This run uses the IHP SG13G2 PDK with a modified .lib file. The gates' delay, capacitance and power values were changed, so the results differ from those of the original IHP SG13G2. The other PDK files (.lef, .gds, wire RC) are unchanged.

**src/rtl/comm_pkg.sv**
```systemverilog
// Shared constants, state encoding and byte-count helpers for the frame decoder.
package comm_pkg;

  // Message types
  localparam logic [7:0] MsgSysReset = 8'h01;
  localparam logic [7:0] MsgCfgWrite = 8'h02;
  localparam logic [7:0] MsgBaseAddr = 8'h04;
  localparam logic [7:0] MsgRamData  = 8'h05;

  // Response codes
  localparam logic [7:0] RespAck     = 8'h06;
  localparam logic [7:0] RespNakChk  = 8'h15;
  localparam logic [7:0] RespNakLen  = 8'h16;
  localparam logic [7:0] RespNakType = 8'h17;
  localparam logic [7:0] RespNakArg  = 8'h18;

  typedef enum logic [2:0] {
    StIdle,
    StType,
    StPayload,
    StCheck,
    StResp
  } state_e;

  function automatic int unsigned data_bytes(input int unsigned width);
    return width / 8;
  endfunction

  function automatic int unsigned cfg_bytes(input int unsigned width);
    return width / 8;
  endfunction

  function automatic int unsigned addr_bytes(input int unsigned width);
    return (width + 7) / 8;
  endfunction

endpackage

```
**src/rtl/comm_frame_timeout.sv**
```systemverilog
// Inter-byte idle timer: reloads on every received byte, pulses expire once the
// programmed number of idle clocks has elapsed while enabled.
module comm_frame_timeout #(
  parameter int unsigned TIMEOUT_CYCLES = 1000000
) (
  input  logic clk,
  input  logic reset,
  input  logic enable,
  input  logic restart,
  output logic expire
);

  localparam int unsigned CNT_W = (TIMEOUT_CYCLES > 1) ? $clog2(TIMEOUT_CYCLES) : 1;
  localparam logic [CNT_W-1:0] LOAD = CNT_W'(TIMEOUT_CYCLES - 1);

  logic [CNT_W-1:0] cnt_q;

  // Down-counter, reloaded on each byte, parked at zero until the next reload
  always_ff @(posedge clk) begin
    if (reset || restart) begin
      cnt_q <= LOAD;
    end else if (enable && (cnt_q != '0)) begin
      cnt_q <= cnt_q - CNT_W'(1);
    end
  end

  assign expire = enable && !restart && (cnt_q == '0);

endmodule

```
**src/rtl/comm_frame_decoder.sv**
```systemverilog
// Length-prefixed, checksummed command frame decoder: streams RAM writes,
// stages and atomically commits config/base-address updates, answers ACK/NAK.
module comm_frame_decoder
  import comm_pkg::*;
#(
  parameter int unsigned DATA_WIDTH = 16,
  parameter int unsigned ADDR_WIDTH = 12,
  parameter int unsigned CFG_WIDTH = 16,
  parameter int unsigned NUM_CFG = 4,
  parameter logic [NUM_CFG*CFG_WIDTH-1:0] CFG_INIT = '0,
  parameter int unsigned TIMEOUT_CYCLES = 1000000
) (
  input  logic                          clk,
  input  logic                          reset,
  input  logic                          rx_valid,
  input  logic [7:0]                    rx_data,
  output logic                          tx_valid,
  input  logic                          tx_ready,
  output logic [7:0]                    tx_data,
  output logic                          wr_enable,
  output logic [ADDR_WIDTH-1:0]         wr_addr,
  output logic [DATA_WIDTH-1:0]         wr_data,
  output logic [NUM_CFG*CFG_WIDTH-1:0]  cfg,
  output logic                          cfg_update,
  output logic                          sys_reset
);

  localparam int unsigned DATA_BYTES = data_bytes(DATA_WIDTH);
  localparam int unsigned CFG_BYTES  = cfg_bytes(CFG_WIDTH);
  localparam int unsigned ADDR_BYTES = addr_bytes(ADDR_WIDTH);
  localparam logic [7:0] LenSys     = 8'd2;
  localparam logic [7:0] LenCfg     = 8'(2 + CFG_BYTES);
  localparam logic [7:0] LenBase    = 8'(1 + ADDR_BYTES);
  localparam logic [7:0] DataBytesB = 8'(DATA_BYTES);
  localparam logic [7:0] WordLast   = 8'(DATA_BYTES - 1);

  state_e                         state_q, state_d;
  logic [7:0]                     len_q, len_d, remain_q, remain_d, type_q, type_d;
  logic [7:0]                     sum_q, sum_d, word_cnt_q, word_cnt_d, cfg_idx_q, cfg_idx_d;
  logic                           err_type_q, err_type_d, err_len_q, err_len_d;
  logic                           first_q, first_d, rst_req_q, rst_req_d;
  logic [DATA_WIDTH-1:0]          word_q, word_d, wr_data_q, wr_data_d;
  logic [ADDR_WIDTH-1:0]          word_idx_q, word_idx_d, wr_addr_q, wr_addr_d;
  logic [ADDR_WIDTH-1:0]          addr_sh_q, addr_sh_d, base_addr_q, base_addr_d;
  logic [CFG_WIDTH-1:0]           cfg_sh_q, cfg_sh_d;
  logic [NUM_CFG*CFG_WIDTH-1:0]   cfg_q, cfg_d;
  logic                           tx_valid_q, tx_valid_d, wr_enable_q, wr_enable_d;
  logic                           cfg_update_q, cfg_update_d, sys_reset_q, sys_reset_d;
  logic [7:0]                     tx_data_q, tx_data_d;

  logic       expire, timer_en;
  logic       type_known, type_len_ok, arg_err;
  logic [7:0] len_m1, sum_next, resp_code;

  assign timer_en = (state_q == StType) || (state_q == StPayload) || (state_q == StCheck);

  comm_frame_timeout #(
    .TIMEOUT_CYCLES(TIMEOUT_CYCLES)
  ) u_timeout (
    .clk    (clk),
    .reset  (reset),
    .enable (timer_en),
    .restart(rx_valid),
    .expire (expire)
  );

  // Classify the incoming TYPE byte and check LEN against it
  always_comb begin
    len_m1      = len_q - 8'd1;
    type_known  = 1'b1;
    type_len_ok = 1'b0;
    case (rx_data)
      MsgSysReset: type_len_ok = (len_q == LenSys);
      MsgCfgWrite: type_len_ok = (len_q == LenCfg);
      MsgBaseAddr: type_len_ok = (len_q == LenBase);
      MsgRamData:  type_len_ok = (len_m1 != 8'd0) && ((len_m1 % DataBytesB) == 8'd0);
      default:     type_known  = 1'b0;
    endcase
  end

  // Response selection at CHK: checksum beats type beats length beats argument
  always_comb begin
    sum_next = sum_q + rx_data;
    arg_err  = (type_q == MsgCfgWrite) && (32'(cfg_idx_q) >= NUM_CFG);
    if (sum_next != 8'd0)   resp_code = RespNakChk;
    else if (err_type_q)    resp_code = RespNakType;
    else if (err_len_q)     resp_code = RespNakLen;
    else if (arg_err)       resp_code = RespNakArg;
    else                    resp_code = RespAck;
  end

  // Frame FSM next-state, payload assembly and commit logic
  always_comb begin
    state_d      = state_q;
    len_d        = len_q;
    remain_d     = remain_q;
    type_d       = type_q;
    sum_d        = sum_q;
    word_cnt_d   = word_cnt_q;
    cfg_idx_d    = cfg_idx_q;
    err_type_d   = err_type_q;
    err_len_d    = err_len_q;
    first_d      = first_q;
    rst_req_d    = rst_req_q;
    word_d       = word_q;
    word_idx_d   = word_idx_q;
    addr_sh_d    = addr_sh_q;
    cfg_sh_d     = cfg_sh_q;
    base_addr_d  = base_addr_q;
    cfg_d        = cfg_q;
    tx_valid_d   = tx_valid_q;
    tx_data_d    = tx_data_q;
    wr_addr_d    = wr_addr_q;
    wr_data_d    = wr_data_q;
    wr_enable_d  = 1'b0;
    cfg_update_d = 1'b0;
    sys_reset_d  = 1'b0;

    unique case (state_q)
      StIdle: begin
        // LEN=0 is dropped without leaving idle
        if (rx_valid && (rx_data != 8'd0)) begin
          len_d      = rx_data;
          remain_d   = rx_data - 8'd1;
          sum_d      = rx_data;
          first_d    = 1'b1;
          rst_req_d  = 1'b0;
          cfg_idx_d  = '0;
          cfg_sh_d   = '0;
          addr_sh_d  = '0;
          word_d     = '0;
          word_cnt_d = '0;
          word_idx_d = '0;
          state_d    = StType;
        end
      end
      StType: begin
        if (expire) begin
          state_d = StIdle;
        end else if (rx_valid) begin
          type_d     = rx_data;
          sum_d      = sum_next;
          err_type_d = !type_known;
          err_len_d  = type_known && !type_len_ok;
          state_d    = (remain_q == 8'd0) ? StCheck : StPayload;
        end
      end
      StPayload: begin
        if (expire) begin
          state_d = StIdle;
        end else if (rx_valid) begin
          sum_d    = sum_next;
          remain_d = remain_q - 8'd1;
          first_d  = 1'b0;
          if (remain_q == 8'd1) state_d = StCheck;
          case (type_q)
            MsgSysReset: if (first_q) rst_req_d = rx_data[0];
            MsgCfgWrite: begin
              if (first_q) cfg_idx_d = rx_data;
              else         cfg_sh_d  = (cfg_sh_q << 8) | CFG_WIDTH'(rx_data);
            end
            // Shifting through an ADDR_WIDTH register truncates the MSB-first value
            MsgBaseAddr: addr_sh_d = (addr_sh_q << 8) | ADDR_WIDTH'(rx_data);
            MsgRamData: begin
              if (!err_len_q) begin
                word_d = (word_q << 8) | DATA_WIDTH'(rx_data);
                if (word_cnt_q == WordLast) begin
                  word_cnt_d  = '0;
                  wr_enable_d = 1'b1;
                  wr_addr_d   = base_addr_q + word_idx_q;
                  wr_data_d   = (word_q << 8) | DATA_WIDTH'(rx_data);
                  word_idx_d  = word_idx_q + ADDR_WIDTH'(1);
                end else begin
                  word_cnt_d = word_cnt_q + 8'd1;
                end
              end
            end
            default: ;
          endcase
        end
      end
      StCheck: begin
        if (expire) begin
          state_d = StIdle;
        end else if (rx_valid) begin
          tx_valid_d = 1'b1;
          tx_data_d  = resp_code;
          state_d    = StResp;
          if (resp_code == RespAck) begin
            if (type_q == MsgCfgWrite) begin
              for (int i = 0; i < NUM_CFG; i++) begin
                if (cfg_idx_q == 8'(i)) cfg_d[i*CFG_WIDTH +: CFG_WIDTH] = cfg_sh_q;
              end
              cfg_update_d = 1'b1;
            end
            if (type_q == MsgBaseAddr) base_addr_d = addr_sh_q;
            if (type_q == MsgSysReset) sys_reset_d = rst_req_q;
          end
        end
      end
      StResp: begin
        // Incoming bytes are ignored until the response is taken
        if (tx_ready) begin
          tx_valid_d = 1'b0;
          state_d    = StIdle;
        end
      end
      default: state_d = StIdle;
    endcase
  end

  // State and output registers
  always_ff @(posedge clk) begin
    if (reset) begin
      state_q      <= StIdle;
      len_q        <= '0;
      remain_q     <= '0;
      type_q       <= '0;
      sum_q        <= '0;
      word_cnt_q   <= '0;
      cfg_idx_q    <= '0;
      err_type_q   <= 1'b0;
      err_len_q    <= 1'b0;
      first_q      <= 1'b0;
      rst_req_q    <= 1'b0;
      word_q       <= '0;
      word_idx_q   <= '0;
      addr_sh_q    <= '0;
      cfg_sh_q     <= '0;
      base_addr_q  <= '0;
      cfg_q        <= CFG_INIT;
      tx_valid_q   <= 1'b0;
      tx_data_q    <= '0;
      wr_enable_q  <= 1'b0;
      wr_addr_q    <= '0;
      wr_data_q    <= '0;
      cfg_update_q <= 1'b0;
      sys_reset_q  <= 1'b0;
    end else begin
      state_q      <= state_d;
      len_q        <= len_d;
      remain_q     <= remain_d;
      type_q       <= type_d;
      sum_q        <= sum_d;
      word_cnt_q   <= word_cnt_d;
      cfg_idx_q    <= cfg_idx_d;
      err_type_q   <= err_type_d;
      err_len_q    <= err_len_d;
      first_q      <= first_d;
      rst_req_q    <= rst_req_d;
      word_q       <= word_d;
      word_idx_q   <= word_idx_d;
      addr_sh_q    <= addr_sh_d;
      cfg_sh_q     <= cfg_sh_d;
      base_addr_q  <= base_addr_d;
      cfg_q        <= cfg_d;
      tx_valid_q   <= tx_valid_d;
      tx_data_q    <= tx_data_d;
      wr_enable_q  <= wr_enable_d;
      wr_addr_q    <= wr_addr_d;
      wr_data_q    <= wr_data_d;
      cfg_update_q <= cfg_update_d;
      sys_reset_q  <= sys_reset_d;
    end
  end

  assign tx_valid   = tx_valid_q;
  assign tx_data    = tx_data_q;
  assign wr_enable  = wr_enable_q;
  assign wr_addr    = wr_addr_q;
  assign wr_data    = wr_data_q;
  assign cfg        = cfg_q;
  assign cfg_update = cfg_update_q;
  assign sys_reset  = sys_reset_q;

endmodule

```
**config.mk**
```make
export PLATFORM = ihp-sg13g2
export DESIGN_NAME = comm_frame_decoder
export DESIGN_NICKNAME = d
export VERILOG_FILES = /design/src/rtl/comm_pkg.sv /design/src/rtl/comm_frame_timeout.sv /design/src/rtl/comm_frame_decoder.sv
export SDC_FILE = /design/constraint.sdc
export NUM_CORES = 1
export LEC_CHECK = 0
export BUFFER_PORTS_ARGS = -buffer_cell sg13g2_buf_2
export CORE_ASPECT_RATIO = 0.75
export CORE_MARGIN = 20
export CORE_UTILIZATION = 40
export CTS_CLUSTER_DIAMETER = 60
export CTS_CLUSTER_SIZE = 5
export DETAILED_ROUTE_END_ITERATION = 8
export LIB_FILES = /design/modified/sg13g2_stdcell_typ_1p20V_25C.lib
export PLACE_DENSITY = 0.71
export REMOVE_ABC_BUFFERS = 1
export SYNTH_ARGS = -nofsm -noshare
export SYNTH_HDL_FRONTEND = slang
export SYNTH_SLANG_ARGS = --single-unit
```
**constraint.sdc**
```tcl
create_clock -name clk -period 1.95 [get_ports clk]
set_clock_uncertainty 0.1 [all_clocks]
set_input_delay 0 -clock clk [delete_from_list [all_inputs] [get_ports clk]]
set_output_delay 0 -clock clk [all_outputs]
set_load 0.01 [all_outputs]
```
**ihp-sg13g2_excerpts/config.mk**
```make
# Some lines of ihp-sg13g2/config.mk
# A value set with ?= is a default, which the design's own settings replace.
export DONT_USE_CELLS += \
sg13g2_lgcp_1 \
sg13g2_sighold \
sg13g2_slgcp_1 \
sg13g2_dfrbp_2
export IO_PLACER_V ?= Metal2
export IO_PLACER_H ?= Metal3
export MIN_ROUTING_LAYER    ?= Metal2
export MAX_ROUTING_LAYER    ?= Metal5
```
**ihp-sg13g2_excerpts/tech.lef**
```lef
# Some lines of ihp-sg13g2/lef/sg13g2_tech.lef
LAYER Metal2
  TYPE ROUTING ;
  DIRECTION VERTICAL ;
  PITCH 0.48 ;
  WIDTH 0.20 ;
END Metal2
LAYER Metal3
  TYPE ROUTING ;
  DIRECTION HORIZONTAL ;
  PITCH 0.42 ;
  WIDTH 0.20 ;
END Metal3
LAYER Metal4
  TYPE ROUTING ;
  DIRECTION VERTICAL ;
  PITCH 0.48 ;
  WIDTH 0.20 ;
END Metal4
LAYER Metal5
  TYPE ROUTING ;
  DIRECTION HORIZONTAL ;
  PITCH 0.42 ;
  WIDTH 0.20 ;
END Metal5
# Some lines of ihp-sg13g2/lef/sg13g2_stdcell.lef
SITE CoreSite
  CLASS CORE ;
  SIZE 0.48 BY 3.78 ;
END CoreSite
```
**ihp-sg13g2_excerpts/setRC.tcl**
```tcl
# Some lines of ihp-sg13g2/setRC.tcl
# Resistance in kohm and capacitance in pF, per um of wire. Final timing uses extracted values instead.
set_layer_rc -layer Metal2 -resistance 2.53519E-03 -capacitance 1.69121E-04
set_layer_rc -layer Metal3 -resistance 1.54329E-03 -capacitance 1.82832E-04
set_layer_rc -layer Metal4 -resistance 6.31424E-04 -capacitance 1.66454E-04
set_layer_rc -layer Metal5 -resistance 6.84051E-04 -capacitance 8.57431E-05
set_wire_rc -signal -resistance 2.07259E-03 -capacitance 1.73072E-04
set_wire_rc -clock -resistance 2.48603E-03 -capacitance 1.44812E-04
```
**ihp-sg13g2_excerpts/modified/cells.lib**
```liberty
/* modified .lib: these are not the original PDK's values */
/* An excerpt, not the whole library; the values are the modified ones that the flow read. It holds,
   for a selection of cell families, the type with the most total area after synthesis of the first
   run. It also covers part of the worst setup path after layout of the first run. Delay tables are
   given for some arcs of that path, cut to the rows and columns near its slews and loads. Where
   several tables fit an arc's edges, the slowest sets its delay; tables that set no delay on this
   path are left out. Further tables are examples, with their first few index points only.
   Everything else is left out. */
/* /design/modified/sg13g2_stdcell_typ_1p20V_25C.lib (modified) */
library (sg13g2_stdcell_typ_1p20V_25C) {
  delay_model : table_lookup;
  capacitive_load_unit (1,pf);
  leakage_power_unit : "1pW";
  time_unit : "1ns";
  voltage_unit : "1V";
  nom_voltage : 1.2;
  power_lut_template (POWER_7x7ds1) {
    variable_1 : input_transition_time;
    variable_2 : total_output_net_capacitance;
  }
  lu_table_template (TIMING_DELAY_7x7ds1) {
    variable_1 : input_net_transition;
    variable_2 : total_output_net_capacitance;
  }
  power_lut_template (passive_POWER_7x1ds1) {
    variable_1 : input_transition_time;
  }
  cell (sg13g2_a21oi_1) {
    area : 9.072;
    cell_leakage_power : 59.528;
    pin (Y) {
      direction : "output";
      function : "!((A1*A2)+B1)";
    }
    pin (A1) {
      direction : "input";
      capacitance : 0.00289336;
      rise_capacitance : 0.00286648;
      fall_capacitance : 0.00292024;
    }
    pin (A2) {
      direction : "input";
      capacitance : 0.00292751;
      rise_capacitance : 0.00297199;
      fall_capacitance : 0.00288303;
    }
    pin (B1) {
      direction : "input";
      capacitance : 0.00276316;
      rise_capacitance : 0.00283085;
      fall_capacitance : 0.00269548;
    }
  }
  cell (sg13g2_a21oi_2) {
    area : 14.5152;
    pin (Y) {
      direction : "output";
      function : "!((A1*A2)+B1)";
      timing () {
        related_pin : "A1";
        timing_sense : negative_unate;
        timing_type : combinational;
        cell_fall (TIMING_DELAY_7x7ds1) {
          index_1 ("0.0186, 0.0966, 0.174");
          index_2 ("0.001, 0.0468");
          values ( \
            "0.0501714, 0.185744", \
            "0.0885762, 0.244167", \
            "0.112125, 0.29536" \
          );
        }
      }
    }
    pin (A1) {
      direction : "input";
      capacitance : 0.00558052;
      rise_capacitance : 0.00552779;
      fall_capacitance : 0.00563324;
    }
    pin (A2) {
      direction : "input";
      capacitance : 0.00583707;
      rise_capacitance : 0.00592451;
      fall_capacitance : 0.00574963;
    }
    pin (B1) {
      direction : "input";
      capacitance : 0.00541451;
      rise_capacitance : 0.00555038;
      fall_capacitance : 0.00527862;
    }
  }
  cell (sg13g2_and2_1) {
    area : 9.072;
    cell_leakage_power : 90.8226;
    pin (X) {
      direction : "output";
      function : "(A*B)";
    }
    pin (A) {
      direction : "input";
      capacitance : 0.00195777;
      rise_capacitance : 0.00195916;
      fall_capacitance : 0.00195637;
    }
    pin (B) {
      direction : "input";
      capacitance : 0.00195281;
      rise_capacitance : 0.00199391;
      fall_capacitance : 0.00191171;
    }
  }
  cell (sg13g2_and4_2) {
    area : 16.3296;
    pin (X) {
      direction : "output";
      function : "(A*B*C*D)";
      timing () {
        related_pin : "B";
        timing_sense : positive_unate;
        timing_type : combinational;
        cell_rise (TIMING_DELAY_7x7ds1) {
          index_1 ("0.0186, 0.0966");
          index_2 ("0.0468, 0.078, 0.1296");
          values ( \
            "0.232378, 0.275421, 0.342419", \
            "0.260462, 0.303909, 0.371134" \
          );
        }
      }
    }
    pin (A) {
      direction : "input";
      capacitance : 0.00182773;
      rise_capacitance : 0.00182101;
      fall_capacitance : 0.00183445;
    }
    pin (B) {
      direction : "input";
      capacitance : 0.00191929;
      rise_capacitance : 0.00194942;
      fall_capacitance : 0.00188916;
    }
    pin (C) {
      direction : "input";
      capacitance : 0.0019176;
      rise_capacitance : 0.00195487;
      fall_capacitance : 0.00188033;
    }
    pin (D) {
      direction : "input";
      capacitance : 0.00192277;
      rise_capacitance : 0.00196728;
      fall_capacitance : 0.00187825;
    }
  }
  cell (sg13g2_buf_1) {
    area : 7.2576;
    cell_leakage_power : 120.246;
    pin (X) {
      direction : "output";
      function : "A";
    }
    pin (A) {
      direction : "input";
      capacitance : 0.0024671;
      rise_capacitance : 0.00249908;
      fall_capacitance : 0.00243511;
    }
  }
  cell (sg13g2_buf_8) {
    area : 23.5872;
    pin (X) {
      direction : "output";
      function : "A";
      timing () {
        related_pin : "A";
        timing_sense : positive_unate;
        timing_type : combinational;
        cell_rise (TIMING_DELAY_7x7ds1) {
          index_1 ("0.0186, 0.0966, 0.174");
          index_2 ("0.001, 0.1872");
          values ( \
            "0.0692793, 0.159602", \
            "0.116161, 0.207942", \
            "0.146662, 0.240877" \
          );
        }
      }
    }
    pin (A) {
      direction : "input";
      capacitance : 0.0093367;
      rise_capacitance : 0.00949265;
      fall_capacitance : 0.00918076;
    }
  }
  cell (sg13g2_dfrbpq_1) {
    area : 48.9888;
    cell_leakage_power : 433.939;
    pin (Q) {
      direction : "output";
      function : "IQ";
    }
    pin (CLK) {
      direction : "input";
      capacitance : 0.00210496;
      rise_capacitance : 0.00225671;
      fall_capacitance : 0.00192791;
      internal_power () {
        rise_power (passive_POWER_7x1ds1) {
          index_1 ("0.0186, 0.0966");
          values ( \
            "0.0102735, 0.00991427" \
          );
        }
      }
    }
    pin (D) {
      direction : "input";
      capacitance : 0.00107891;
      rise_capacitance : 0.00107124;
      fall_capacitance : 0.00108659;
    }
    pin (RESET_B) {
      direction : "input";
      capacitance : 0.00386586;
      rise_capacitance : 0.00387341;
      fall_capacitance : 0.00385957;
    }
    ff (IQ,IQN) {
      clear : "RESET_B'";
      clocked_on : "CLK";
      next_state : "D";
    }
  }
  cell (sg13g2_dfrbpq_2) {
    area : 50.8032;
    pin (Q) {
      direction : "output";
      function : "IQ";
      timing () {
        related_pin : "CLK";
        timing_sense : non_unate;
        timing_type : rising_edge;
        cell_fall (TIMING_DELAY_7x7ds1) {
          index_1 ("0.0186, 0.0966, 0.174");
          index_2 ("0.001, 0.0468");
          values ( \
            "0.268542, 0.368962", \
            "0.329041, 0.429345", \
            "0.369798, 0.470094" \
          );
        }
      }
    }
    pin (CLK) {
      direction : "input";
      capacitance : 0.00211209;
      rise_capacitance : 0.00226409;
      fall_capacitance : 0.00193474;
    }
    pin (D) {
      direction : "input";
      capacitance : 0.00108169;
      rise_capacitance : 0.00107413;
      fall_capacitance : 0.00108926;
    }
    pin (RESET_B) {
      direction : "input";
      capacitance : 0.00389935;
      rise_capacitance : 0.00390722;
      fall_capacitance : 0.00389279;
    }
    ff (IQ,IQN) {
      clear : "RESET_B'";
      clocked_on : "CLK";
      next_state : "D";
    }
  }
  cell (sg13g2_inv_1) {
    area : 5.4432;
    cell_leakage_power : 36.5419;
    pin (Y) {
      direction : "output";
      function : "!(A)";
      timing () {
        related_pin : "A";
        timing_sense : negative_unate;
        timing_type : combinational;
        cell_rise (TIMING_DELAY_7x7ds1) {
          index_1 ("0.0186, 0.0966, 0.174");
          index_2 ("0.001, 0.0234");
          values ( \
            "0.0217986, 0.0899907", \
            "0.0422234, 0.135022", \
            "0.0524269, 0.170692" \
          );
        }
      }
    }
    pin (A) {
      direction : "input";
      capacitance : 0.00220794;
      rise_capacitance : 0.00224778;
      fall_capacitance : 0.0021681;
    }
  }
  cell (sg13g2_mux2_1) {
    area : 18.144;
    cell_leakage_power : 209.388;
    pin (X) {
      direction : "output";
      function : "(!S*A0)+(S*A1)";
      timing () {
        related_pin : "S";
        timing_sense : negative_unate;
        timing_type : combinational;
        when : "(A0 * !A1)";
        cell_fall (TIMING_DELAY_7x7ds1) {
          index_1 ("0.0186, 0.0966, 0.174");
          index_2 ("0.001, 0.0234");
          values ( \
            "0.141379, 0.208778", \
            "0.175432, 0.242757", \
            "0.197131, 0.264336" \
          );
        }
      }
      internal_power () {
        related_pin : "S";
        rise_power (POWER_7x7ds1) {
          index_1 ("0.0186, 0.0966");
          index_2 ("0.001, 0.0234, 0.039");
          values ( \
            "0.0117998, 0.0122946, 0.0123303", \
            "0.0116811, 0.0121507, 0.0122267" \
          );
        }
      }
    }
    pin (A0) {
      direction : "input";
      capacitance : 0.00264152;
      rise_capacitance : 0.00268186;
      fall_capacitance : 0.00260118;
    }
    pin (A1) {
      direction : "input";
      capacitance : 0.00274038;
      rise_capacitance : 0.00278056;
      fall_capacitance : 0.0027002;
    }
    pin (S) {
      direction : "input";
      capacitance : 0.00479779;
      rise_capacitance : 0.00484176;
      fall_capacitance : 0.00475383;
    }
  }
  cell (sg13g2_nand2_1) {
    area : 7.2576;
    cell_leakage_power : 89.3702;
    pin (Y) {
      direction : "output";
      function : "!(A*B)";
      timing () {
        related_pin : "A";
        timing_sense : negative_unate;
        timing_type : combinational;
        cell_rise (TIMING_DELAY_7x7ds1) {
          index_1 ("0.0186, 0.0966, 0.174");
          index_2 ("0.001, 0.0234, 0.039");
          values ( \
            "0.0224908, 0.0859917, 0.128795", \
            "0.0432685, 0.128218, 0.172548", \
            "0.0536375, 0.161675, 0.2113" \
          );
        }
      }
      internal_power () {
        related_pin : "B";
        rise_power (POWER_7x7ds1) {
          index_1 ("0.0186, 0.0966");
          index_2 ("0.001, 0.0234, 0.039");
          values ( \
            "0.00189897, 0.0020426, 0.00201857", \
            "0.00175046, 0.00191008, 0.00191514" \
          );
        }
      }
    }
    pin (A) {
      direction : "input";
      capacitance : 0.00294365;
      rise_capacitance : 0.00298619;
      fall_capacitance : 0.0029011;
    }
    pin (B) {
      direction : "input";
      capacitance : 0.00303768;
      rise_capacitance : 0.00315795;
      fall_capacitance : 0.0029174;
    }
  }
  cell (sg13g2_nor2b_1) {
    area : 9.072;
    cell_leakage_power : 87.2729;
    pin (Y) {
      direction : "output";
      function : "!(A+!B_N)";
    }
    pin (A) {
      direction : "input";
      capacitance : 0.00283578;
      rise_capacitance : 0.00290746;
      fall_capacitance : 0.00276409;
    }
    pin (B_N) {
      direction : "input";
      capacitance : 0.00219795;
      rise_capacitance : 0.00222725;
      fall_capacitance : 0.00216867;
    }
  }
  cell (sg13g2_nor4_2) {
    area : 21.7728;
    pin (Y) {
      direction : "output";
      function : "!(A+B+C+D)";
      timing () {
        related_pin : "C";
        timing_sense : negative_unate;
        timing_type : combinational;
        cell_rise (TIMING_DELAY_7x7ds1) {
          index_1 ("0.0966, 0.174");
          index_2 ("0.001, 0.0468");
          values ( \
            "0.105952, 0.361219", \
            "0.120594, 0.383564" \
          );
        }
      }
    }
    pin (A) {
      direction : "input";
      capacitance : 0.00558611;
      rise_capacitance : 0.00552158;
      fall_capacitance : 0.00565064;
    }
    pin (B) {
      direction : "input";
      capacitance : 0.00554565;
      rise_capacitance : 0.00552882;
      fall_capacitance : 0.00556246;
    }
    pin (C) {
      direction : "input";
      capacitance : 0.0055019;
      rise_capacitance : 0.00552915;
      fall_capacitance : 0.00547465;
    }
    pin (D) {
      direction : "input";
      capacitance : 0.00536795;
      rise_capacitance : 0.00554712;
      fall_capacitance : 0.00518878;
    }
  }
  cell (sg13g2_o21ai_1) {
    area : 9.072;
    cell_leakage_power : 146.902;
    pin (Y) {
      direction : "output";
      function : "!((A1+A2)*B1)";
      timing () {
        related_pin : "A1";
        timing_sense : negative_unate;
        timing_type : combinational;
        cell_rise (TIMING_DELAY_7x7ds1) {
          index_1 ("0.0186, 0.0966");
          index_2 ("0.001, 0.0234");
          values ( \
            "0.0695152, 0.232572", \
            "0.0991622, 0.266273" \
          );
        }
      }
    }
    pin (A1) {
      direction : "input";
      capacitance : 0.00364127;
      rise_capacitance : 0.00374131;
      fall_capacitance : 0.00354123;
    }
    pin (A2) {
      direction : "input";
      capacitance : 0.00360785;
      rise_capacitance : 0.00380974;
      fall_capacitance : 0.00340595;
    }
    pin (B1) {
      direction : "input";
      capacitance : 0.0034664;
      rise_capacitance : 0.00356359;
      fall_capacitance : 0.00336921;
    }
  }
  cell (sg13g2_or2_1) {
    area : 9.072;
    cell_leakage_power : 80.4265;
    pin (X) {
      direction : "output";
      function : "(A+B)";
    }
    pin (A) {
      direction : "input";
      capacitance : 0.00204906;
      rise_capacitance : 0.00204122;
      fall_capacitance : 0.0020569;
    }
    pin (B) {
      direction : "input";
      capacitance : 0.00190661;
      rise_capacitance : 0.00194964;
      fall_capacitance : 0.00186357;
    }
  }
  cell (sg13g2_or3_1) {
    area : 12.7008;
    pin (X) {
      direction : "output";
      function : "(A+B+C)";
      timing () {
        related_pin : "B";
        timing_sense : positive_unate;
        timing_type : combinational;
        cell_rise (TIMING_DELAY_7x7ds1) {
          index_1 ("0.0186, 0.0966");
          index_2 ("0.001, 0.0234, 0.039");
          values ( \
            "0.0532686, 0.110642, 0.148061", \
            "0.0867267, 0.144636, 0.18208" \
          );
        }
      }
    }
    pin (A) {
      direction : "input";
      capacitance : 0.00215321;
      rise_capacitance : 0.00216199;
      fall_capacitance : 0.00214444;
    }
    pin (B) {
      direction : "input";
      capacitance : 0.00209793;
      rise_capacitance : 0.00212844;
      fall_capacitance : 0.00206743;
    }
    pin (C) {
      direction : "input";
      capacitance : 0.00199456;
      rise_capacitance : 0.00207449;
      fall_capacitance : 0.00191463;
    }
  }
  cell (sg13g2_tiehi) {
    area : 7.2576;
    cell_leakage_power : 52.8402;
    pin (L_HI) {
      direction : "output";
      function : "1";
    }
  }
  cell (sg13g2_xnor2_1) {
    area : 14.5152;
    cell_leakage_power : 222.034;
    pin (Y) {
      direction : "output";
      function : "!(A^B)";
      timing () {
        related_pin : "A";
        timing_sense : non_unate;
        timing_type : combinational;
        cell_rise (TIMING_DELAY_7x7ds1) {
          index_1 ("0.0186, 0.0966");
          index_2 ("0.001, 0.0234, 0.039");
          values ( \
            "0.0805062, 0.275894, 0.408994", \
            "0.121268, 0.323503, 0.457141" \
          );
        }
      }
    }
    pin (A) {
      direction : "input";
      capacitance : 0.00410391;
      rise_capacitance : 0.00412814;
      fall_capacitance : 0.00407968;
    }
    pin (B) {
      direction : "input";
      capacitance : 0.00371447;
      rise_capacitance : 0.00373002;
      fall_capacitance : 0.00369892;
    }
  }
}
```
Results with the modified .lib:
# The excerpt's cells in the synthesized netlist of the first run
[synth_cells_by_type] lib_cell="dfrbpq_1" n=236 area_um2=11561.4
[synth_cells_by_type] lib_cell="mux2_1" n=75 area_um2=1360.8
[synth_cells_by_type] lib_cell="nand2_1" n=162 area_um2=1175.7
[synth_cells_by_type] lib_cell="a21oi_1" n=126 area_um2=1143.1
[synth_cells_by_type] lib_cell="nor2b_1" n=93 area_um2=843.7
[synth_cells_by_type] lib_cell="o21ai_1" n=73 area_um2=662.3
[synth_cells_by_type] lib_cell="buf_1" n=91 area_um2=660.4
[synth_cells_by_type] lib_cell="xnor2_1" n=27 area_um2=391.9
[synth_cells_by_type] lib_cell="and2_1" n=25 area_um2=226.8
[synth_cells_by_type] lib_cell="buf_8" n=9 area_um2=212.3
[synth_cells_by_type] lib_cell="inv_1" n=31 area_um2=168.7
[synth_cells_by_type] lib_cell="or2_1" n=18 area_um2=163.3
[synth_cells_by_type] lib_cell="or3_1" n=12 area_um2=152.4
[synth_cells_by_type] lib_cell="a21oi_2" n=5 area_um2=72.6
[synth_cells_by_type] lib_cell="nor4_2" n=3 area_um2=65.3
[synth_cells_by_type] lib_cell="tiehi" n=1 area_um2=7.3
[synth_cells_by_type] lib_cell="types not in the excerpt (23)" n=367 area_um2=3778.0
[synth_cells_by_type] lib_cell="total" n=1354 area_um2=22646.0

# Worst setup path after layout of the first run, arc by arc
# Extracted parasitics: loads include the wires, and delays are computed at the effective capacitance, not at the whole load.
[layout_launch] path_type="reg2reg" launch_clk_at_ns=0.4254
[layout_path_arcs] lib_cell="dfrbpq_2" pins="CLK to Q" edge_in_out="rise to fall" input_wire_delay_ns=0.0000 in_slew_ns=0.0298 fanout=3 load_cap_pF=0.0109 arc_delay_ns=0.2988 out_arrival_ns=0.7242
[layout_path_arcs] lib_cell="a22oi_1" pins="B2 to Y" edge_in_out="fall to rise" input_wire_delay_ns=0.0001 in_slew_ns=0.0487 fanout=3 load_cap_pF=0.0140 arc_delay_ns=0.1916 out_arrival_ns=0.9159
[layout_path_arcs] lib_cell="buf_1" pins="A to X" edge_in_out="rise to rise" input_wire_delay_ns=0.0001 in_slew_ns=0.2103 fanout=1 load_cap_pF=0.0035 arc_delay_ns=0.1466 out_arrival_ns=1.0627
[layout_path_arcs] lib_cell="or3_1" pins="B to X" edge_in_out="rise to rise" input_wire_delay_ns=0.0000 in_slew_ns=0.0396 fanout=3 load_cap_pF=0.0150 arc_delay_ns=0.0980 out_arrival_ns=1.1607
[layout_path_arcs] lib_cell="a21oi_2" pins="A1 to Y" edge_in_out="rise to fall" input_wire_delay_ns=0.0002 in_slew_ns=0.0604 fanout=3 load_cap_pF=0.0166 arc_delay_ns=0.1205 out_arrival_ns=1.2814
[layout_path_arcs] lib_cell="nor4_2" pins="C to Y" edge_in_out="fall to rise" input_wire_delay_ns=0.0003 in_slew_ns=0.0973 fanout=1 load_cap_pF=0.0036 arc_delay_ns=0.1208 out_arrival_ns=1.4025
[layout_path_arcs] lib_cell="a221oi_1" pins="C1 to Y" edge_in_out="rise to fall" input_wire_delay_ns=0.0000 in_slew_ns=0.1010 fanout=2 load_cap_pF=0.0106 arc_delay_ns=0.1149 out_arrival_ns=1.5174
[layout_path_arcs] lib_cell="nor2_2" pins="B to Y" edge_in_out="fall to rise" input_wire_delay_ns=0.0001 in_slew_ns=0.1508 fanout=3 load_cap_pF=0.0366 arc_delay_ns=0.1785 out_arrival_ns=1.6961
[layout_path_arcs] lib_cell="buf_2" pins="A to X" edge_in_out="rise to rise" input_wire_delay_ns=0.0017 in_slew_ns=0.1629 fanout=3 load_cap_pF=0.0128 arc_delay_ns=0.1647 out_arrival_ns=1.8625
[layout_path_arcs] lib_cell="and4_2" pins="B to X" edge_in_out="rise to rise" input_wire_delay_ns=0.0001 in_slew_ns=0.0520 fanout=6 load_cap_pF=0.0623 arc_delay_ns=0.2649 out_arrival_ns=2.1275
[layout_path_arcs] lib_cell="buf_8" pins="A to X" edge_in_out="rise to rise" input_wire_delay_ns=0.0022 in_slew_ns=0.1398 fanout=8 load_cap_pF=0.0559 arc_delay_ns=0.1598 out_arrival_ns=2.2895
[layout_path_arcs] lib_cell="mux2_1" pins="S to X" edge_in_out="rise to fall" input_wire_delay_ns=0.0016 in_slew_ns=0.0548 fanout=1 load_cap_pF=0.0038 arc_delay_ns=0.1656 out_arrival_ns=2.4568
[layout_path_end] arrival_time_ns=2.4568 required_time_ns=2.0833 setup_slack_ns=-0.3734

Results with the modified .lib:
==> results.py, run 1 <==
metrics = {
    "status": {
        "run_status": "finished with violations",
        "violations": "setup timing",
    },
    "power_and_ir_drop": {
        "p_leak_nw": 1610,
        "comb_power_share_pct": 14.3,
        "internal_power_mw": 10.8,
        "pwr-share-seq_pct": 46.7,
        "power.share.clock_pct": 39.0,
        "power_switching_share_pct": 20.7,
        "total_power_density_per_cell_area_nw_per_um2": 447,
        "p_sw_mw": 2.82,
        "ir_worst_vdd_mv": 10.9,
    },
    "place": {
        "gpl.final_weighted_congestion": 0.477,
        "buffer_ports.inserted": 112,
        "place_area_um2": 26500,
        "dp_hpwl_um": 37900,
        "placed_cells_incl_taps": 1835,
    },
    "global_routing": {
        "grt_util_all_layers_pct": 8.16,
        "grt_pass1_vias": 11000,
        "grt_max_degree": 9,
        "initial_antenna_violation_count": 0,
        "grt_first_pass_wirelength_um": 76000,
        "globalRouteOverflowTotal": 0,
    },
    "clocking": {
        "cts_max_path_buffers": 3,
        "clk-insertion-delay-late_ps": 440,
        "clock_sink_count": 236,
        "cts_tree": "built",
        "root_buffer": "sg13g2_buf_8",
        "htree_num_levels": 3,
        "clkTransAtPathRegs_ps": 30,
        "cts-buffers-inserted": 57,
    },
    "detailed_routing": {
        "metal3_wirelength_um": 23000,
        "wl_um": 50500,
        "antenna_violating_nets_post_route": 0,
        "vias": 10900,
        "drtPass1Iterations": 4,
        "post-route-drc-count": 0,
        "route.detailed.vias_per_inst": 5.61,
        "wl_metal4_um": 1370,
        "wl_per_cell_um": 25.9,
        "metal2Wirelength_um": 26100,
        "drt_iter0_drc": 559,
        "topRoutingLayerUsed": "Metal4",
    },
    "layout": {
        "final_common_cell": "sg13g2_tiehi",
        "final_nets": 1958,
        "post_route_cells_drive_above_1_share_pct": 19.9,
        "fin_util_pct": 55.4,
        "post-route-cell-area_um2": 30500,
        "antennaDiodeCount": 0,
        "instances_no_fill": 1946,
        "final_cell_mix": "sg13g2_tiehi (236), sg13g2_dfrbpq_1 (222), sg13g2_buf_1 (208)",
        "area_delta_synth_final_pct": 34.5,
    },
    "timing": {
        "setup_viol": 93,
        "timing_worst_slew_pin_value_ps": 444,
        "remaining_max_slew_budget_at_the_tightest_pin_pct": 82.3,
        "slew_violations": 0,
        "setup_repair_after_global_routing_missed_its_margin": "true",
        "setup_total_negative_slack_ps": -26520,
        "fanout_violations": 0,
        "final_min_period_over_clock_period_pct": 119,
        "period_minus_slack_ps": 2320,
        "final_critical_path_setup_slack_ps": -373,
        "final_hold_viol_count": 0,
        "achievable-frequency_mhz": 430,
    },
    "critical_path": {
        "critical_path_peak_fanout": 8,
        "setup.worst_path.class": "flop to flop",
        "cp.required_ps": 2080,
        "critPathLaunchType": "flop",
        "critical_path.endpoint_type": "flop",
        "cp.arrival_ps": 2460,
    },
    "floorplan": {
        "core_um2": 55000,
        "die_height_um": 246,
        "start_util_pct": 41.2,
        "io-pin-count": 116,
        "fp.dieW_um": 315,
        "die_area_um2": 77500,
        "std_cell_rows": 53,
        "tap_cell_count": 0,
    },
    "logic_synthesis": {
        "synthCells": 1354,
        "synth_seq_cells": 236,
        "syn-mean-instance-area_um2": 16.7,
        "netlist_area_um2": 22600,
        "netlist-cell-type-count": 39,
        "seq_area_frac_synth_pct": 51.1,
        "synth_warnings": 1,
    },
    "flow_run": {
        "cap_violations": 0,
    },
    "hold_path": {
        "hold_path.class": "input pin to flop",
    },
}
==> critical path: stages (launching register included) <==
cell and delay, ps:
sg13g2_dfrbpq_2 300, sg13g2_a22oi_1 190, sg13g2_buf_1 150, sg13g2_or3_1 100
sg13g2_a21oi_2 120, sg13g2_nor4_2 120, sg13g2_a221oi_1 110, sg13g2_nor2_2 180
sg13g2_buf_2 160, sg13g2_and4_2 260, sg13g2_buf_8 160, sg13g2_mux2_1 170
==> logic make-up (layout without fill, tap and decap cells) <==
group                     Yosys count  after routing  synth area share, %
muxes                              75             75                 6.01
buffers and inverters             159            514                 6.32
other                               2            239               0.0641
and+or+nand+nor                   569            569                 22.0
AOI/OAI and AO/OA                 268            268                 11.7
DFF                               236            236                 51.1
xor gates and xnor gates           45             45                 2.88
==> final timing paths <==
path              start           end  slack, ps  cells past startpoint
max reg2reg    sum_q[1]        cfg[2]       -370                     11
min reg2reg   rst_req_q     sys_reset        310                      2
max            sum_q[1]        cfg[2]       -370                     11
min          rx_data[3]  addr_sh_q[3]         70                      5
==> flip-flops by register name (all words and copies together) (netlist names), 3 cells and up <==
register         count
cfg_idx_q            8
addr_sh_q           12
cfg                 64
word_cnt_q           8
wr_addr             12
remain_q             8
word_q               8
u_timeout.cnt_q     20
cfg_sh_q            16
type_q               8
wr_data             16
base_addr_q         12
len_q                8
sum_q                8
word_idx_q          12
tx_data              5
state_q              3
==> power groups by stage <==
stage / clock (mW) / combinational, mW / sequential (mW)
after floorplan: 0 / 0.871 / 6.41
after global placement: 0 / 1.62 / 6.40
after detailed placement: 0 / 1.67 / 6.41
after CTS: 5.33 / 1.78 / 6.35
after global routing: 5.53 / 2.11 / 6.37
final: 5.30 / 1.94 / 6.36
==> cell usage after synthesis, drive strengths merged <==
master,number,share of area (%)
a21o,17,0.96
a21oi,131,5.4
a221oi,11,0.71
a22oi,36,1.7
and2,25,1.0
and3,4,0.22
and4,5,0.32
buf,128,5.6
dfrbpq,236,51
inv,31,0.75
mux2,75,6.0
nand2,163,5.2
nand2b,13,0.52
nand3,51,2.0
nand3b,10,0.56
nand4,22,1.1
nor2,98,3.2
nor2b,93,3.7
nor3,24,0.99
nor4,24,1.3
o21ai,73,2.9
or2,18,0.72
or3,12,0.67
or4,7,0.45
tiehi,1,0.032
tielo,1,0.032
xnor2,27,1.7
xor2,18,1.2
==> layout make-up <==
type	instances	area (µm²)
clock buffer	57	2390
clock inverter	2	14.5
fill	2906	24500
inverter	31	174
multi-input combinational	957	10100
sequential	236	11600
tie	239	1730
timing repair buffer	424	4500
==> what timing repair did <==
| action | in CTS | in global routing |
|---|---|---|
| gates cloned | 0 | 0 |
| resized for setup | 53 | 138 |
| endpoints found under the setup margin | 136 | 200 |
| setup buffers | 17 | 25 |
| pin swaps | 47 | 64 |
| hold buffers | 11 | 0 |
| hold endpoints to repair | 19 | 0 |
==> through the flow <==
step	setup slack [ps]	hold slack, ps	total power, mW
global route	-515	68.6	14.0
finish	-373	69.4	13.6
floorplan	-861	-25.3	7.28
global placement	-332	223	8.02
CTS	-343	32.3	13.5
detailed placement	-523	234	8.08
==> per-layer routing <==
| metal | vias to the layer above | global-route usage (%) |
|---|---|---|
| Metal3 | 268 | 13.9 |
| Metal4 | 0 | 0.0708 |
| Metal2 | 4869 | 19.1 |
| Metal1 | 5775 | - |
| Metal5 | - | 0 |
(Power assumes the default switching activity.)
==> run 2, diff against run 1 <==
--- a/config.mk
+++ b/config.mk
@@ -13,8 +13,9 @@
 export CTS_CLUSTER_SIZE = 5
 export DETAILED_ROUTE_END_ITERATION = 8
 export LIB_FILES = /design/modified/sg13g2_stdcell_typ_1p20V_25C.lib
-export PLACE_DENSITY = 0.71
+export PLACE_DENSITY = 0.68
 export REMOVE_ABC_BUFFERS = 1
+export SLEW_MARGIN = 20
 export SYNTH_ARGS = -nofsm -noshare
 export SYNTH_HDL_FRONTEND = slang
 export SYNTH_SLANG_ARGS = --single-unit
==> constraint.sdc (replaced) <==
create_clock -name clk -period 2.7 [get_ports clk]
set_clock_uncertainty 0.1 [all_clocks]
set_input_delay 0 -clock clk [delete_from_list [all_inputs] [get_ports clk]]
set_output_delay 0 -clock clk [all_outputs]
set_load 0.01 [all_outputs]
Results with the modified .lib:
==> run 2 against run 1 <==
The flow now finishes without violations. Clock-buffer cell count grew 8. Clock power shrank 18%. Hold slack gained 170 ps. Highest routed layer is now Metal5. Largest cell class unchanged. Power shrank 26%. Design area shrank 7.5%. Via count shrank 4.7%. Flip-flop and latch count is the same. Critical path depth shrank 2. Register-to-register slack gained 550 ps. Setup slack gained 550 ps. Die area is the same. Combinational power shrank 45%.
==> results.py, run 2 (synthesis results as in run 1) <==
metrics = {
    "power_and_ir_drop": {
        "power_switching_share_pct": 20.5,
        "power.share.clock_pct": 43.4,
        "report.power.total_mw": 10.0,
        "p_sw_mw": 2.05,
        "pwr-share-seq_pct": 46.0,
        "internal_power_mw": 7.95,
        "total_power_density_per_cell_area_nw_per_um2": 355,
        "ir_worst_vdd_mv": 11.2,
        "p_leak_nw": 1690,
        "comb_power_share_pct": 10.6,
    },
    "timing": {
        "setup_total_negative_slack_ps": 0,
        "setup_viol": 0,
        "fanout_violations": 0,
        "remaining_max_slew_budget_at_the_tightest_pin_pct": 81.9,
        "final.hold.worst_slack_ps": 241,
        "period_minus_slack_ps": 2520,
        "final_min_period_over_clock_period_pct": 93.4,
        "final_hold_viol_count": 0,
        "timing_worst_slew_pin_value_ps": 455,
        "slew_violations": 0,
        "achievable-frequency_mhz": 396,
    },
    "global_routing": {
        "grt_busiest_layer": "Metal2",
        "grt_max_degree": 9,
        "gr-usage-metal2_pct": 17.9,
        "grt_util_all_layers_pct": 7.90,
        "grt_first_pass_wirelength_um": 73900,
        "globalRouteOverflowTotal": 0,
        "initial_antenna_violation_count": 0,
        "gr-usage-metal4_pct": 0.114,
        "globalRoutemetal3Util_pct": 13.9,
        "grt_pass1_vias": 10800,
    },
    "critical_path": {
        "critPathLaunchType": "flop",
        "critical_path_peak_fanout": 6,
        "cp.arrival_ps": 2550,
        "timing.reg2reg.setup_slack_ps": 180,
        "worst-r2r-cell-count": 9,
        "critical_path.endpoint_type": "flop",
        "setup.worst_path.class": "flop to flop",
        "cp.required_ps": 2730,
    },
    "place": {
        "buffer_ports.inserted": 112,
        "gpl.final_weighted_congestion": 0.471,
        "placed_cells_incl_taps": 1703,
        "dp_hpwl_um": 36700,
    },
    "layout": {
        "final_nets": 1792,
        "largest_register_ffs": 64,
        "sequential_cell_area_um2": 11600,
        "antennaDiodeCount": 0,
        "post_route_cells_drive_above_1_share_pct": 11.7,
        "final_cell_mix": "sg13g2_dfrbpq_1 (236), sg13g2_tiehi (236), sg13g2_nand2_1 (162)",
        "instances_no_fill": 1791,
        "multi_input_combinational_cell_area_um2": 9640,
        "area_delta_synth_final_pct": 24.3,
        "fin_util_pct": 51.2,
        "num-fill-cells": 3095,
    },
    "hold_path": {
        "holdPathStages": 4,
        "hold_path.class": "input pin to flop",
    },
    "floorplan": {
        "tap_cell_count": 0,
        "std_cell_rows": 53,
        "core_um2": 55000,
        "die_height_um": 246,
        "start_util_pct": 41.2,
        "io-pin-count": 116,
        "fp.dieW_um": 315,
        "die_area_um2": 77500,
    },
    "detailed_routing": {
        "metal3_wirelength_um": 22700,
        "drtPass1Iterations": 5,
        "wl_per_cell_um": 26.5,
        "antenna_violating_nets_post_route": 0,
        "post-route-drc-count": 0,
        "metal2Wirelength_um": 23700,
        "wl_metal4_um": 880,
        "vias": 10400,
        "wl_um": 47400,
        "drt_iter0_drc": 470,
        "route.detailed.vias_per_inst": 5.81,
    },
    "clocking": {
        "cts_tree": "built",
        "clk-insertion-delay-late_ps": 450,
        "clock_sink_count": 236,
        "cts_max_path_buffers": 3,
        "clkTransAtPathRegs_ps": 30,
        "cts-buffers-inserted": 58,
        "htree_num_levels": 3,
        "root_buffer": "sg13g2_buf_8",
    },
    "status": {
        "run_status": "finished clean",
    },
    "flow_run": {
        "cap_violations": 0,
    },
}
run 2: changes by cell type in the layout (fill, tap and decap cells not counted), moves of 29 or more:
cell	delta
sg13g2_buf_8	-36
sg13g2_nand2_2	-43
sg13g2_buf_1	-89
sg13g2_buf_2	-31
sg13g2_nand2_1	+43
sg13g2_a21oi_1	+29
sg13g2_a21oi_2	-29
run 2: power by group through the flow:
stage                     Clock [mW]  Combinational [mW]  Sequential, mW
after global placement             0               0.986            4.64
after CTS                       4.38                1.03            4.60
after floorplan                    0               0.629            4.63
after global routing            4.53                1.17            4.61
final                           4.34                1.06            4.60
after detailed placement           0                1.01            4.64
run 2: cell type report:
cell class / instances / share of cell area, %
Multi-Input combinational cell: 957 / 34.2
Tie cell: 239 / 6.16
Sequential cell: 236 / 41.1
Timing Repair Buffer: 257 / 8.03
Clock inverter: 6 / 0.135
Inverter: 31 / 0.599
Clock buffer: 65 / 9.77
run 2: what timing repair did:
item / CTS / global route
hold buffers: 11 / 0
endpoints found under the hold margin: 29 / 0
pin swaps: 1 / 1
resized for setup: 0 / 1
setup endpoints to repair: 8 / 16
setup buffers: 2 / 4
run 2: metal layers:
layer | up-vias | part of all wire, %
Metal1 | 5433 | -
Metal2 | 4806 | 50
Metal3 | 157 | 48
Metal4 | 2 | 1.9
Metal5 | - | 0.084
run 2: worst max-delay path, cell delays in order (launching register included):
cell and delay [ps]:
sg13g2_dfrbpq_1 310, sg13g2_a22oi_1 190, sg13g2_nor4_2 140, sg13g2_o21ai_1 180, sg13g2_o21ai_1 160, sg13g2_and3_2 150
sg13g2_a21o_2 220, sg13g2_buf_1 230, sg13g2_nand3b_1 240, sg13g2_nor4_1 280
run 2: worst paths after layout:
path / startpoint / end
setup / recovery: sum_q[1] / sys_reset
hold / removal: rx_valid / u_timeout.cnt_q[6]
setup reg to reg: sum_q[1] / sys_reset
hold reg to reg: cfg_sh_q[10] / cfg_sh_q[10]
run 2: through the flow:
step           worst slack, ps  instance area [µm²]
6_report                   177                28200
5_1_grt                  -4.74                28200
4_1_cts                   54.0                28100
3_5_place_dp              27.4                25100
3_3_place_gp              60.7                25100
2_1_floorplan             -111                23100
==> run 3, diff against run 2 <==
--- a/config.mk
+++ b/config.mk
@@ -8,12 +8,12 @@
 export BUFFER_PORTS_ARGS = -buffer_cell sg13g2_buf_2
 export CORE_ASPECT_RATIO = 0.75
 export CORE_MARGIN = 20
-export CORE_UTILIZATION = 40
+export CORE_UTILIZATION = 55
 export CTS_CLUSTER_DIAMETER = 60
 export CTS_CLUSTER_SIZE = 5
 export DETAILED_ROUTE_END_ITERATION = 8
 export LIB_FILES = /design/modified/sg13g2_stdcell_typ_1p20V_25C.lib
-export PLACE_DENSITY = 0.68
+export PLACE_DENSITY = 0.87
 export REMOVE_ABC_BUFFERS = 1
 export SLEW_MARGIN = 20
 export SYNTH_ARGS = -nofsm -noshare
Results with the modified .lib:
==> run 3 against run 2 <==
Power fell by 5.2%. Setup slack improved by 0.98 ps. Fmax about the same. Final cell count down 1.1%. First-iteration DRC count up 40%. Utilization grew 19 points. Clock-buffer cell count down 8. Die area shrank 24%. Clock power down 12%. Hold slack improved by 25 ps. Combinational power barely moved. Non-clock buffer count is 8 lower. Critical path type unchanged. Critical endpoint is now base_addr_q[2]. Largest power group unchanged.
==> results.py, run 3 (synthesis results as in run 1) <==
metrics = {
    "place": {
        "dp_hpwl_um": 35700,
        "gpl.final_weighted_congestion": 0.530,
        "buffer_ports.inserted": 112,
    },
    "global_routing": {
        "grt_first_pass_wirelength_um": 74500,
        "initial_antenna_violation_count": 0,
        "globalRouteOverflowTotal": 0,
        "grt_pass1_vias": 10800,
        "grt_max_degree": 9,
        "grt_util_all_layers_pct": 10.5,
    },
    "critical_path": {
        "crit_slowest_cell": "sg13g2_dfrbpq_1",
        "critical_path_peak_fanout": 8,
        "cp.required_ps": 2780,
        "critPathLaunchType": "flop",
        "setup.worst_path.class": "flop to flop",
        "critical_path.n_buffers_inverters": 2,
        "critical_path.endpoint_type": "flop",
        "critical_path.top_delay_family": "simple AND/OR/NAND/NOR gates",
        "cp.arrival_ps": 2600,
        "library_cell_appearing_most_often_on_the_critical_path": "sg13g2_buf_1",
        "cp_slowest_stage_delay_ps": 300,
        "cp_cell_sequence": "a22oi_1 -> or3_1 -> a21oi_2 -> nor4_2 -> a221oi_1 -> nor2_2 -> buf_1 -> buf_1 -> nand4_1 -> a21oi_1",
    },
    "layout": {
        "final_cell_mix": "sg13g2_dfrbpq_1 (236), sg13g2_tiehi (236), sg13g2_nand2_1 (162)",
        "post_route_cells_drive_above_1_share_pct": 11.3,
        "fin_util_pct": 69.8,
        "largest_register_ffs": 64,
        "area_delta_synth_final_pct": 22.5,
        "antennaDiodeCount": 0,
        "final_nets": 1783,
    },
    "clocking": {
        "root_buffer": "sg13g2_buf_8",
        "htree_num_levels": 3,
        "clkTransAtPathRegs_ps": 30,
        "cts-buffers-inserted": 57,
        "cts_max_path_buffers": 3,
        "clock_sink_count": 236,
        "clk-insertion-delay-late_ps": 430,
        "cts_tree": "built",
    },
    "timing": {
        "timing_worst_slew_pin_value_ps": 524,
        "final_hold_viol_count": 0,
        "remaining_max_slew_budget_at_the_tightest_pin_pct": 79.1,
        "setup_viol": 0,
        "fanout_violations": 0,
        "achievable-frequency_mhz": 397,
        "final_min_period_over_clock_period_pct": 93.4,
        "setup_repair_after_global_routing_missed_its_margin": "false",
        "period_minus_slack_ps": 2520,
        "slew_violations": 0,
    },
    "floorplan": {
        "tap_cell_count": 0,
        "core_um2": 39800,
        "io-pin-count": 116,
        "std_cell_rows": 45,
        "fp.dieW_um": 274,
        "die_area_um2": 59200,
        "start_util_pct": 57.0,
        "die_height_um": 216,
    },
    "detailed_routing": {
        "antenna_violating_nets_post_route": 0,
        "wl_per_cell_um": 27.1,
        "route.detailed.vias_per_inst": 6.12,
        "vias": 10800,
        "drtPass1Iterations": 4,
        "post-route-drc-count": 0,
        "wl_um": 48000,
        "drt_iter0_drc": 657,
    },
    "power_and_ir_drop": {
        "comb_power_share_pct": 11.0,
        "internal_power_mw": 7.54,
        "report.power.total_mw": 9.48,
        "pwr-share-seq_pct": 48.6,
        "power.share.clock_pct": 40.4,
        "total_power_density_per_cell_area_nw_per_um2": 342,
        "ir_worst_vdd_mv": 4.54,
        "p_sw_mw": 1.94,
        "power_switching_share_pct": 20.5,
        "p_leak_nw": 863,
    },
    "flow_run": {
        "cap_violations": 0,
    },
    "hold_path": {
        "hold_path.class": "input pin to flop",
    },
    "status": {
        "run_status": "finished clean",
    },
}
-- run 3: changes by cell type in the layout (fill, tap and decap cells not counted) --
cell           delta
sg13g2_inv_1      -3
sg13g2_buf_1      -8
sg13g2_buf_2      -2
sg13g2_buf_4      +1
sg13g2_buf_16     -8
sg13g2_buf_8      +1
sg13g2_inv_2      -1
-- run 3: timing repair --
item	CTS	global route
setup endpoints to repair	12	12
setup buffers	4	2
endpoints found under the hold margin	34	0
cloned	0	0
pin swaps	2	1
hold buffers	11	0
gates resized for setup	0	2
-- run 3: power by group through the flow --
stage,Clock (mW),Sequential [mW],Combinational (mW)
6_report,3.83,4.61,1.04
5_1_grt,3.98,4.61,1.14
4_1_cts,3.84,4.60,1.00
3_5_place_dp,0,4.64,0.985
3_3_place_gp,0,4.64,0.940
2_1_floorplan,0,4.63,0.629
-- run 3: worst paths after layout --
| path | start | to | slack [ps] | cells past startpoint |
|---|---|---|---|---|
| max | sum_q[1] | base_addr_q[2] | 180 | 10 |
| min | rx_data[6] | len_q[6] | 270 | 4 |
| max reg2reg | sum_q[1] | base_addr_q[2] | 180 | 10 |
| min reg2reg | wr_addr[9] | wr_addr[9] | 330 | 2 |
-- run 3: tightest hold or removal path: cells and delay by family --
kind,cells,cell delay (ps)
compound gates,1,70
buf+inv,2,590
simple gates,1,50
-- run 3: metal layers --
| layer | track usage, % | wire length, µm | share of wire, % | vias to the layer above |
|---|---|---|---|---|
| Metal1 | - | - | - | 5406 |
| Metal2 | 26.2 | 24500 | 51 | 5057 |
| Metal3 | 16.8 | 21600 | 45 | 373 |
| Metal4 | 0.0898 | 1910 | 4.0 | 0 |
| Metal5 | 0 | 0 | 0 | - |
-- run 3: cell type report --
type / instances / area [µm²]
fillers: 1744 / 12000
flip-flops and latches: 236 / 11600
multi-input cells: 957 / 9640
clock buffers: 57 / 2390
repair buffers: 249 / 2220
tie cells: 239 / 1730
inverters: 31 / 169
clock inverters: 2 / 14.5
-- run 3: per-stage QoR --
step | cells | worst slack [ps] | cell area [µm²] | setup TNS, ps | hold WS, ps
4_1_cts | 1769 | 52.5 | 27700 | 0 | 244
6_report | 1771 | 178 | 27700 | 0 | 266
2_1_floorplan | 1463 | -111 | 23100 | -3890 | -25.3
3_3_place_gp | 1695 | 80.5 | 25100 | 0 | 215
3_5_place_dp | 1695 | -0.949 | 25100 | -1.37 | 227
5_1_grt | 1771 | 20.0 | 27700 | 0 | 267
